--- src/rtl/demux_1bit_1x4_tdm_if.sv ---
// Bundles the serial input, mode controls and lane/status outputs of the 1x4 TDM bit demultiplexer.
interface demux_1bit_1x4_tdm_if;
  logic EN;
  logic SYNC;
  logic EXT;
  logic S1;
  logic S0;
  logic D;
  logic O3;
  logic O2;
  logic O1;
  logic O0;
  logic SLOT1;
  logic SLOT0;
  logic FRAME;
  logic LOCK;

  modport master (
    output EN, SYNC, EXT, S1, S0, D,
    input  O3, O2, O1, O0, SLOT1, SLOT0, FRAME, LOCK
  );

  modport slave (
    input  EN, SYNC, EXT, S1, S0, D,
    output O3, O2, O1, O0, SLOT1, SLOT0, FRAME, LOCK
  );
endinterface

--- src/rtl/demux_1bit_1x4_tdm.sv ---
// 1x4 bit demultiplexer: assembles a 4-slot TDM frame into lanes O3..O0 (slot 00 -> O3),
// or routes bits directly by external select when EXT is high.
module demux_1bit_1x4_tdm #(
  parameter logic [1:0] SYNC_SLOT = 2'b00,
  parameter logic [3:0] OUT_INIT  = 4'b0000
) (
  input logic CLK,
  input logic RST,
  demux_1bit_1x4_tdm_if.slave bus
);

  typedef enum logic {IDLE = 1'b0, RUN = 1'b1} state_t;

  state_t     state_q, state_d;
  logic [1:0] slot_q, slot_d;
  logic [3:0] mask_q, mask_d;
  logic [3:0] shadow_q, shadow_d;
  logic [3:0] out_q, out_d;
  logic       frame_q, frame_d;
  logic [1:0] lane;
  logic [3:0] mask_set;

  always_ff @(posedge CLK) begin
    if (RST) begin
      state_q  <= IDLE;
      slot_q   <= 2'b00;
      mask_q   <= 4'b0000;
      shadow_q <= 4'b0000;
      out_q    <= OUT_INIT;
      frame_q  <= 1'b0;
    end else begin
      state_q  <= state_d;
      slot_q   <= slot_d;
      mask_q   <= mask_d;
      shadow_q <= shadow_d;
      out_q    <= out_d;
      frame_q  <= frame_d;
    end
  end

  // shadow and mask are indexed by slot; output bit index is the inverted select (slot 00 -> O3)
  always_comb begin
    state_d  = state_q;
    slot_d   = slot_q;
    mask_d   = mask_q;
    shadow_d = shadow_q;
    out_d    = out_q;
    frame_d  = 1'b0;
    lane     = ~{bus.S1, bus.S0};
    mask_set = mask_q;

    if (bus.EXT) begin
      if (bus.EN) begin
        out_d[lane] = bus.D;
      end
    end else if (bus.SYNC) begin
      state_d = RUN;
      mask_d  = 4'b0000;
      if (bus.EN) begin
        shadow_d[SYNC_SLOT] = bus.D;
        mask_d[SYNC_SLOT]   = 1'b1;
        slot_d              = SYNC_SLOT + 2'd1;
      end else begin
        slot_d = SYNC_SLOT;
      end
    end else if (state_q == RUN && bus.EN) begin
      shadow_d[slot_q] = bus.D;
      mask_set[slot_q] = 1'b1;
      mask_d           = mask_set;
      slot_d           = slot_q + 2'd1;
      if (slot_q == 2'b11) begin
        mask_d = 4'b0000;
        // a frame entered mid-way after re-sync never reaches a full mask and is dropped
        if (&mask_set) begin
          out_d   = {shadow_d[0], shadow_d[1], shadow_d[2], shadow_d[3]};
          frame_d = 1'b1;
        end
      end
    end
  end

  assign bus.O3    = out_q[3];
  assign bus.O2    = out_q[2];
  assign bus.O1    = out_q[1];
  assign bus.O0    = out_q[0];
  assign bus.SLOT1 = slot_q[1];
  assign bus.SLOT0 = slot_q[0];
  assign bus.FRAME = frame_q;
  assign bus.LOCK  = (state_q == RUN);

endmodule

--- src/flat_wrapper.sv ---
// flat-port wrapper written by rule: the top's interface ports become plain ports
module demux_1bit_1x4_tdm_flat 
#(
  parameter logic [1:0] SYNC_SLOT = 2'b00,
  parameter logic [3:0] OUT_INIT  = 4'b0000
)
  (CLK, RST, bus_EN, bus_SYNC, bus_EXT, bus_S1, bus_S0, bus_D, bus_O3, bus_O2, bus_O1, bus_O0, bus_SLOT1, bus_SLOT0, bus_FRAME, bus_LOCK);
  demux_1bit_1x4_tdm_if bus_i ();
  input logic CLK;
  input logic RST;
  input wire logic [$bits(bus_i.EN)-1:0] bus_EN;
  input wire logic [$bits(bus_i.SYNC)-1:0] bus_SYNC;
  input wire logic [$bits(bus_i.EXT)-1:0] bus_EXT;
  input wire logic [$bits(bus_i.S1)-1:0] bus_S1;
  input wire logic [$bits(bus_i.S0)-1:0] bus_S0;
  input wire logic [$bits(bus_i.D)-1:0] bus_D;
  output wire logic [$bits(bus_i.O3)-1:0] bus_O3;
  output wire logic [$bits(bus_i.O2)-1:0] bus_O2;
  output wire logic [$bits(bus_i.O1)-1:0] bus_O1;
  output wire logic [$bits(bus_i.O0)-1:0] bus_O0;
  output wire logic [$bits(bus_i.SLOT1)-1:0] bus_SLOT1;
  output wire logic [$bits(bus_i.SLOT0)-1:0] bus_SLOT0;
  output wire logic [$bits(bus_i.FRAME)-1:0] bus_FRAME;
  output wire logic [$bits(bus_i.LOCK)-1:0] bus_LOCK;
  assign bus_i.EN = bus_EN;
  assign bus_i.SYNC = bus_SYNC;
  assign bus_i.EXT = bus_EXT;
  assign bus_i.S1 = bus_S1;
  assign bus_i.S0 = bus_S0;
  assign bus_i.D = bus_D;
  assign bus_O3 = bus_i.O3;
  assign bus_O2 = bus_i.O2;
  assign bus_O1 = bus_i.O1;
  assign bus_O0 = bus_i.O0;
  assign bus_SLOT1 = bus_i.SLOT1;
  assign bus_SLOT0 = bus_i.SLOT0;
  assign bus_FRAME = bus_i.FRAME;
  assign bus_LOCK = bus_i.LOCK;
  demux_1bit_1x4_tdm #(.SYNC_SLOT(SYNC_SLOT), .OUT_INIT(OUT_INIT)) u_core (.CLK(CLK), .RST(RST), .bus(bus_i));
endmodule
--- config.mk ---
export PLATFORM = ihp-sg13g2
export DESIGN_NAME = demux_1bit_1x4_tdm_flat
export DESIGN_NICKNAME = d
export VERILOG_FILES = /design/src/rtl/demux_1bit_1x4_tdm_if.sv /design/src/rtl/demux_1bit_1x4_tdm.sv /design/src/flat_wrapper.sv
export SDC_FILE = /design/constraint.sdc
export NUM_CORES = 1
export LEC_CHECK = 0
export ABC_CLOCK_PERIOD_IN_PS = 1400
export BUFFER_PORTS_ARGS = -buffer_cell sg13g2_buf_2
export CAP_MARGIN = 10
export CORE_AREA = 24 24 87 90
export CTS_BUF_LIST = sg13g2_buf_2
export CTS_CLUSTER_SIZE = 4
export DETAILED_ROUTE_END_ITERATION = 12
export DIE_AREA = 0 0 111 114
export GPL_ROUTABILITY_DRIVEN = 0
export HOLD_SLACK_MARGIN = 0.15
export SETUP_SLACK_MARGIN = 0.2
export SYNTH_ARGS = -nofsm -noshare
export SYNTH_HDL_FRONTEND = slang
export SYNTH_SLANG_ARGS = --single-unit
--- constraint.sdc ---
create_clock -name CLK -period 1.4 [get_ports CLK]
set_input_delay 0.14 -clock CLK [delete_from_list [all_inputs] [get_ports CLK]]
set_output_delay 0.14 -clock CLK [all_outputs]
set_load 0.1 [all_outputs]
==> summary.txt, run 1 <==
Clock tree
  • H-tree level count: 2
  • CTS tree: built
  • Num CTS Buffers: 5
  • Post-CTS Resized: 0
  • Reg clk slew, reported paths: 60 ps
  • Later-pin clock latency in the skew report: 190 ps
  • Clock buffer depth: 2
  • Clock Tree Root: buf_2
  • CTS sink cnt: 15

Power
  • Logic gate share of total power: 11.6%
  • Max VDD drop: 3.02 mV
  • Pwr/cell area: between 400 and 500 nW/um2
  • Net Sw Power: 0.183 mW
  • Clk pwr share: 22.8%
  • Leakage: 118 nW
  • Sequential share of power: 65.6%
  • Sw Ratio: around a fifth
  • P_int: 0.726 mW

Hold path
  • Worst Hold Class: in2reg
  • Min-delay src: bus_SYNC

Finish
  • Nets: between 150 and 200
  • N_diodes: 0
  • Post-layout util: 52.1%
  • Share of layout cells above drive strength 1: approximately 17%
  • Area Overhead vs Synth: 22.7%

Synthesis
  • Top cell type's share of synthesized area: a little under half
  • Avg Inst Size Synth: 14.8 um2
  • Cell count after synthesis: around 110
  • Warnings from Yosys: 1
  • Post-synthesis sequential area ratio: 45.5%
  • Synth area leaders: dfrbpq_1 (45%), a21oi_1 (7.3%), nor2_1 (6.3%)
  • Most used DFF post-synth: dfrbpq_1
  • Mapped Area: 1620 um2
  • Yosys top cell by area: dfrbpq_1
  • Post-synth top cells: dfrbpq_1 (15), nor2_1 (14), a21oi_1 (13)
  • Yosys cell types: 24
  • Post-synthesis sequential element count: 15
  • Top-count cell post-synth: dfrbpq_1

Die
  • Io pins: 16
  • Core Rows: 16
  • Num tapcells: 0
  • Core Region: 3800 um2
  • Die area: 12,700 um2
  • Die Wd: 111 um
  • Die H: 114 um
  • Initial Util: 42.5%

Detailed routing
  • Remaining antenna violation count: 0
  • DR iter-0 viols: 103
  • Total Wirelength: 3040 um
  • Metal4 WL post-DR: about 60 um
  • Drt pass-1 iters: 4
  • Avg WL per Cell: approximately 20 um
  • Routed vias/inst: around 5.5
  • DRT Metal2 WL: between 1500 and 2000 um
  • Via count: 841
  • DR top layer: Metal4
  • Drt drc: 0
  • Metal3 WL post-DR: 1290 um

Setup path
  • Startpoint Class: input port
  • CP max-delay cell: dlygate4sd3_1
  • Worst path bufs/invs: 4
  • FF-to-FF Start: u_core.bus.LOCK
  • CP Capture Type: flop
  • CP top delay family: buffers and inverters
  • Critical setup path kind: in2reg
  • Crit-path cells: dlygate4sd3_1, buf_2, buf_1, inv_1, nor2_1, a22oi_1, a221oi_1
  • Worst setup path start: bus_D
  • Arrival time worst endpoint: between 1000 and 1500 ps
  • Max incr delay on CP: 340 ps
  • Crit-path max FO: 6
  • Required time of the critical path: ~1500 ps

Job
  • Max-cap viol count: 0

Global routing
  • Total GRT Usage: 3.76%
  • Largest net degree at the start of global routing: 9
  • Total grt overflow: 0
  • Number of global-route vias before repair: 850
  • Global-route wire length before repair: 5040 um
  • Initial antenna violation count: 0

STA
  • Final Hold Viols: 0
  • Max Clock Freq: 927 MHz
  • Final setup vio count: 0
  • Setup TNS: 0 ps
  • Max-fanout violation count: 0
  • Fin. max-slew vios: 0
  • Slew HR: 85.5%
  • RSZ-0062 raised after global routing: no
  • Crit path time final: ~1100 ps
  • Final Skew: 12.6 ps
  • Worst-Margin Slew: around 360 ps
  • Final worst path period share: 77.1%

Placed design
  • Buffers added on ports: 15
  • Final HPWL DP: 2420 um

Status
  • Status: finished clean
[repair_timing]
| action | in CTS | in global routing |
|---|---|---|
| setup buffers | 0 | 2 |
| hold buffers | 2 | 0 |
| endpoints found under the setup margin | 0 | 1 |
| endpoints found under the hold margin | 8 | 0 |
[state kept, by name, indices dropped and copies added (netlist names)]
signal and flops:
u_core.bus.LOCK 1, u_core.mask_q 3, u_core.shadow_q 4, u_core.out_q 4
u_core.slot_q 2, u_core.bus.FRAME 1
[kinds of logic after synthesis]
| group | share of synthesized area, % |
|---|---|
| and+or+nand+nor | 28.7 |
| AOI/OAI and AO/OA | 16.8 |
| DFF | 45.5 |
| buffers and inverters | 4.04 |
| muxes | 4.49 |
| other | 0.449 |
[through the flow]
| stage | hold WS [ps] | total power, mW | std cells | area [um2] | worst slack, ps |
|---|---|---|---|---|---|
| after floorplan | 196 | 0.676 | 123 | 1720 | 300 |
| after global placement | 298 | 0.704 | 140 | 1870 | 335 |
| after detailed placement | 301 | 0.706 | 140 | 1870 | 259 |
| after CTS | 196 | 0.915 | 150 | 1970 | 276 |
| after global routing | 192 | 0.948 | 152 | 1980 | 249 |
| final | 200 | 0.908 | 152 | 1980 | 321 |
[tightest hold or removal path, stage by stage]
cell,delay (ps)
buf_2,80
or4_1,110
nor2_1,30
[cells in the final DEF (no fill, tap or decap), drive strengths merged, types with 2 or more instances in the layout]
| cell | instances |
|---|---|
| dfrbpq | 15 |
| and2 | 5 |
| o21ai | 3 |
| a21oi | 13 |
| a21o | 2 |
| tiehi | 15 |
| nand3 | 6 |
| or2 | 3 |
| a22oi | 4 |
| nor2b | 4 |
| mux2 | 4 |
| buf | 31 |
| nand2 | 11 |
| a221oi | 4 |
| dlygate4sd3 | 2 |
| inv | 5 |
| nand2b | 4 |
| nor2 | 14 |
| nor4 | 3 |
[power by group through the flow]
stage / registers [mW] / logic [mW] / clock network [mW]
after global routing: 0.596 / 0.115 / 0.237
after global placement: 0.605 / 0.0994 / 0
after floorplan: 0.631 / 0.0455 / 0
final: 0.596 / 0.105 / 0.207
after detailed placement: 0.605 / 0.100 / 0
after CTS: 0.596 / 0.104 / 0.215
[path summary, 6_finish.rpt]
path	end	slack (ps)	cells after the start
worst min register to register	u_core.shadow_q[0]	310	2
worst min-delay path	u_core.bus.FRAME	200	3
worst max register to register	u_core.shadow_q[1]	330	5
worst max-delay path	u_core.out_q[1]	320	7
[metal layers]
| metal | up-vias | GRT usage (%) |
|---|---|---|
| Metal1 | 462 | - |
| Metal2 | 365 | 9.87 |
| Metal3 | 14 | 5.66 |
| Metal4 | 0 | 0.0771 |
| Metal5 | - | 0 |
[final cells by class]
cell class                      instances  area (um2)
Inverter                                4        21.8
Multi-Input combinational cell         84         809
Tie cell                               15         109
Sequential cell                        15         740
Timing Repair Buffer                   26         234
Clock inverter                          1        5.44
Fill cell                             241        1820
Clock buffer                            7        63.5
Power figures use the tool's default switching activity.
==> run 2, diff against run 1 <==
Settings changed: ABC_CLOCK_PERIOD_IN_PS 1400 to 1100.
Clock period 1.4 ns to 1.1 ns, I/O delays scaled along.
==> run 2 against run 1 <==
Net effect: total power grew 28%; wire length grew 2.5%; die area is the same; register-to-register slack lost 140 ps; via count grew 2.9%; core utilization grew 2.3 points; clock power grew 26%; sequential power grew 28%; critical path type is now reg2reg; critical endpoint unchanged.
==> summary.txt, run 2 (synthesized netlist as in run 1, its figures left out) <==
Status
  • Status: finished clean

Finish
  • Area Overhead vs Synth: 28.1%
  • N_diodes: 0 (unchanged)
  • Most frequent cells in the layout: buf_2 (21), tiehi (15), nor2_1 (14), a21oi_1 (12)
  • Nets: 163 (+2.5%)
  • Share of layout cells above drive strength 1: 20.5% (+3.4 points)
  • Commonest non-fill, non-tap cell in the layout: buf_2
  • Biggest regs: u_core.out_q: 4 flops, u_core.shadow_q: 4 flops, u_core.mask_q: 3 flops

Detailed routing
  • Drt drc: 0 (unchanged)
  • Drt pass-1 iters: 4 (unchanged)
  • DR iter-0 viols: 67 (-35%)
  • Via count: 865 (+2.9%)
  • Remaining antenna violation count: 0 (unchanged)
  • Routed vias/inst: 5.54 (+0.22%)
  • Avg WL per Cell: 20.0 um (about the same)
  • Total Wirelength: 3120 um (+2.5%)

STA
  • Final Skew: 9.51 ps (-3.10 ps)
  • Crit path time final: 908 ps
  • Worst-Margin Slew: 216 ps (-147 ps)
  • Max-fanout violation count: 0 (unchanged)
  • Max Clock Freq: around 1100 MHz
  • Worst setup margin: 192 ps (-129 ps)
  • Final setup vio count: 0 (unchanged)
  • Setup TNS: 0 ps (unchanged)
  • Slew HR: 91.4% (+5.8 points)
  • Final worst path period share: between 80 and 90%
  • RSZ-0062 raised after global routing: yes
  • Fin. max-slew vios: 0 (unchanged)
  • Final Hold Viols: 0 (unchanged)

Global routing
  • Largest net degree at the start of global routing: 9 (unchanged)
  • Global-route wire length before repair: 5310 um (+5.3%)
  • Total GRT Usage: 3.86% (+0.11 points)
  • Total grt overflow: 0 (unchanged)
  • Initial antenna violation count: 0 (unchanged)
  • Number of global-route vias before repair: 942 (+11%)

Setup path
  • Arrival time worst endpoint: 960 ps (-170 ps)
  • Startpoint Class: flop
  • Required time of the critical path: 1150 ps (-300 ps)
  • Crit-path max FO: 6 (unchanged)
  • Critical setup path kind: reg2reg
  • CP Capture Type: flop

Die
  • Die H: 114 um (unchanged)
  • Core Rows: 16 (unchanged)
  • Num tapcells: 0 (unchanged)
  • Io pins: 16 (unchanged)
  • Core Region: 3800 um2 (unchanged)
  • Die Wd: 111 um (unchanged)
  • Initial Util: 42.5% (unchanged)
  • Die area: 12,700 um2 (unchanged)

Placed design
  • Buffers added on ports: 15 (unchanged)
  • Dpl ws: 98.6 ps (-160 ps)
  • Final HPWL DP: 2320 um (-4.0%)

Clock tree
  • Clock buffer depth: 2 (unchanged)
  • Later-pin clock latency in the skew report: 190 ps (about the same)
  • Num CTS Buffers: 5 (unchanged)
  • H-tree level count: 2 (unchanged)
  • CTS tree: built
  • CTS sink cnt: 15 (unchanged)
  • Reg clk slew, reported paths: 50 ps (about the same)
  • Clock Tree Root: buf_2

Power
  • Leakage: 115 nW (-2.6%)
  • Max VDD drop: 2.79 mV (-7.5%)
  • Pwr/cell area: 561 nW/um2 (+22%)

Job
  • Max-cap viol count: 0 (unchanged)

Hold path
  • Worst Hold Class: in2reg
run 2: changes by cell type in the layout (fill, tap and decap cells not counted):
cell | previous run | this run
buf_4 | 0 | 2
nor4_1 | 3 | 1
a21oi_2 | 0 | 1
buf_2 | 22 | 21
dfrbpq_2 | 3 | 4
a21oi_1 | 13 | 12
buf_1 | 9 | 11
nor4_2 | 0 | 2
dfrbpq_1 | 12 | 11
buf_8 | 0 | 1
run 2: what timing repair did:
| item | in CTS | in global routing |
|---|---|---|
| resized for setup | 4 | 3 |
| pin swaps | 3 | 2 |
| setup buffers | 3 | 0 |
| hold buffers | 2 | 0 |
| endpoints found under the setup margin | 8 | 15 |
| endpoints found under the hold margin | 3 | 0 |
run 2: final cells by class:
type	instances	area, um2
fillers	228	1730
multi-input cells	84	836
flip-flops and latches	15	742
repair buffers	30	292
tie cells	15	109
clock buffers	7	63.5
inverters	4	21.8
clock inverters	1	5.44
run 2: final timing paths:
| kind | depth (start not counted) | slack, ps | to | startpoint |
|---|---|---|---|---|
| setup / recovery | 4 | 190 | u_core.out_q[1] | u_core.mask_q[1] |
| hold / removal | 4 | 190 | u_core.mask_q[2] | bus_SYNC |
| setup reg to reg | 4 | 190 | u_core.out_q[1] | u_core.mask_q[1] |
| hold reg to reg | 2 | 310 | u_core.mask_q[2] | u_core.mask_q[2] |
run 2: critical path: stages, from the launching register on:
cell and delay (ps):
dfrbpq_1 200, nand3_1 100, or4_1 260, buf_8 100
a221oi_1 120
run 2: stage by stage:
stage | std cells | cell area [um2] | total power, mW | hold slack (ps) | utilization [%]
after floorplan | 123 | 1730 | 0.862 | 166 | -
after global placement | 143 | 1900 | 0.899 | 264 | 49.9
after detailed placement | 143 | 1900 | 0.899 | 265 | 49.9
after CTS | 156 | 2060 | 1.17 | 179 | 54.1
after global routing | 156 | 2070 | 1.23 | 182 | 54.4
final | 156 | 2070 | 1.16 | 186 | 54.4
run 2: report_power, final:
part,internal (mW),total [mW],switching (mW)
registers,0.754,0.760,0.00648
clock network,0.127,0.261,0.134
logic,0.0482,0.141,0.0924
total,0.929,1.16,0.232
run 2: metal layers:
| layer | track usage, % | up-vias | share of wire [%] | wire length, um |
|---|---|---|---|---|
| Metal1 | - | 470 | - | - |
| Metal2 | 10.1 | 375 | 56 | 1740 |
| Metal4 | 0 | 0 | 2.2 | 70 |
| Metal5 | 0 | - | 0 | 0 |
| Metal3 | 5.91 | 20 | 42 | 1310 |
==> run 3, diff against run 2 <==
Settings changed: ABC_CLOCK_PERIOD_IN_PS 1100 to 800.
Clock period 1.1 ns to 0.8 ns, I/O delays scaled along.
==> run 3 against run 2 <==
Net effect: the flow now finishes with violations (setup timing); first-iteration DRC count rose by 39%; total power increased by 46%; core utilization up 15 points; combinational power is 100% higher; clock power up 39%; sequential share of layout area is 7.5 points lower; global-route usage grew 0.70 points; count of clock-buffer cells in the layout unchanged; critical path depth increased by 1; die area did not move; clock skew rose by 9.0 ps; critical endpoint is now u_core.out_q[3]; highest routed layer is now Metal5.
==> summary.txt, run 3 (synthesized netlist as in run 1, its figures left out) <==
Finish
  • Commonest non-fill, non-tap cell in the layout: buf_2
  • Most frequent cells in the layout: buf_2 (26), buf_1 (20), tiehi (15), nor2_1 (11)
  • Share of layout cells above drive strength 1: 36.3% (+16 points)
  • Area Overhead vs Synth: 63.4%
  • Nets: 186 (+14%)
  • N_diodes: 0 (unchanged)
  • Biggest regs: u_core.out_q: 4 flops, u_core.shadow_q: 4 flops, u_core.mask_q: 3 flops

Detailed routing
  • Via count: 1,018 (+18%)
  • Avg WL per Cell: 23.0 um (+15%)
  • Drt pass-1 iters: 4 (unchanged)
  • Remaining antenna violation count: 0 (unchanged)
  • Routed vias/inst: 5.69 (+2.6%)
  • Drt drc: 0 (unchanged)
  • Total Wirelength: 4110 um (+32%)
  • DR iter-0 viols: 93 (+39%)

Global routing
  • Global-route wire length before repair: 6200 um (+17%)
  • Total grt overflow: 0 (unchanged)
  • Number of global-route vias before repair: 980 (+4.0%)
  • Total GRT Usage: 4.56% (+0.70 points)
  • Largest net degree at the start of global routing: 9 (unchanged)
  • Initial antenna violation count: 0 (unchanged)

Setup path
  • Required time of the critical path: 840 ps (-310 ps)
  • Worst path bufs/invs: 1 (unchanged)
  • Crit-path cells: buf_1, nor2_2, mux2_1, a22oi_1, a221oi_1
  • Startpoint Class: flop
  • CP top delay family: compound AO/OA/AOI/OAI gates
  • CP Capture Type: flop
  • CP max-delay cell: dfrbpq_2
  • Max incr delay on CP: 220 ps (-40 ps)
  • Critical setup path kind: reg2reg
  • Arrival time worst endpoint: 1010 ps (+50 ps)
  • Crit-path max FO: 5 (-1)

STA
  • Final Hold Viols: 0 (unchanged)
  • Max-fanout violation count: 0 (unchanged)
  • Final Skew: 18.5 ps (+8.97 ps)
  • Final worst path period share: 120% (+38 points)
  • Final setup vio count: 14 (+14)
  • Max Clock Freq: 1040 MHz (-5.7%)
  • RSZ-0062 raised after global routing: yes
  • Fin. max-slew vios: 0 (unchanged)
  • Slew HR: 93.6% (+2.2 points)
  • Worst setup margin: -163 ps (-355 ps)
  • Crit path time final: 963 ps (+54.8 ps)
  • Worst-Margin Slew: 161 ps (-54.9 ps)
  • Min Hold Slack: 120 ps (-66.5 ps)

Power
  • Sw Ratio: 20.8% (+0.79 points)
  • Logic gate share of total power: 16.9% (+4.8 points)
  • Net Sw Power: 0.353 mW (+52%)
  • Max VDD drop: 4.36 mV (+56%)
  • Pwr/cell area: 643 nW/um2 (+15%)
  • P_int: 1.35 mW (+45%)
  • Leakage: 95.2 nW (-17%)
  • Clk pwr share: 21.4% (-1.1 points)
  • Sequential share of power: 61.8% (-3.6 points)

Die
  • Die H: 114 um (unchanged)
  • Die Wd: 111 um (unchanged)
  • Die area: 12,700 um2 (unchanged)
  • Initial Util: 42.5% (unchanged)
  • Core Region: 3800 um2 (unchanged)
  • Core Rows: 16 (unchanged)
  • Num tapcells: 0 (unchanged)
  • Io pins: 16 (unchanged)

Clock tree
  • Reg clk slew, reported paths: 70 ps (+20 ps)
  • CTS tree: built
  • CTS sink cnt: 15 (unchanged)
  • H-tree level count: 2 (unchanged)
  • Later-pin clock latency in the skew report: 190 ps (about the same)
  • Num CTS Buffers: 5 (unchanged)
  • Clock Tree Root: buf_2
  • Clock buffer depth: 2 (unchanged)
  • CTS Hold Buffers Added: 1 (-1)

Placed design
  • Final HPWL DP: 2710 um (+17%)
  • Buffers added on ports: 15 (unchanged)
  • Dpl ws: -109 ps (-208 ps)

Hold path
  • Worst Hold Class: in2reg

Status
  • Status: finished, violations left
  • Failing checks: setup timing

Job
  • Max-cap viol count: 0 (unchanged)
==> run 3: worst paths after layout <==
check                                     endpoint  depth (start not counted)          startpoint  slack (ps)
worst max-delay path               u_core.out_q[3]                          5    u_core.slot_q[1]        -160
worst min-delay path              u_core.mask_q[0]                          3            bus_SYNC         120
worst max register to register     u_core.out_q[3]                          5    u_core.slot_q[1]        -160
worst min register to register  u_core.shadow_q[1]                          2  u_core.shadow_q[1]         310
==> run 3: final cells by class <==
type | instances | area [um2]
fillers | 188 | 1160
tie cells | 15 | 109
clock inverters | 1 | 5.44
repair buffers | 53 | 784
inverters | 4 | 21.8
flip-flops and latches | 15 | 748
multi-input cells | 84 | 911
clock buffers | 7 | 63.5
==> run 3: worst reg2reg max path, stage by stage (launching register included) <==
cell and delay, ps:
dfrbpq_2 220, buf_1 90, nor2_2 100, mux2_1 120, a22oi_1 90, a221oi_1 200
==> run 3: routing by layer <==
layer	share of wire (%)	wire length, um	GRT usage [%]	up-vias
Metal1	-	-	-	516
Metal2	53	2180	13.3	443
Metal3	37	1530	6.00	57
Metal4	9.6	396	0	2
Metal5	0.073	3	0	-
==> run 3: repair_timing <==
action | in CTS | in global routing
cloned | 0 | 0
gates resized for setup | 44 | 13
pin swaps | 21 | 5
endpoints found under the setup margin | 22 | 22
hold endpoints to repair | 3 | 1
setup buffers | 5 | 1
==> run 3: per-stage QoR <==
step                      util, %  cells  total power [mW]  TNS (ps)  area (um2)
after floorplan                 -    123              1.19     -2810        1730
after global placement       54.4    164              1.25      -521        2070
after detailed placement     54.4    164              1.25      -754        2070
after CTS                    66.2    178              1.68      -796        2520
after global routing         69.5    179              1.77     -1980        2640
final                        69.5    179              1.70     -1200        2640
==> run 3: power groups by stage <==
stage          combinational, mW  clock (mW)  sequential, mW
6_report                   0.286       0.363            1.05
5_1_grt                    0.307       0.415            1.05
4_1_cts                    0.259       0.373            1.05
3_5_place_dp               0.195           0            1.06
3_3_place_gp               0.192           0            1.06
2_1_floorplan             0.0808           0            1.10
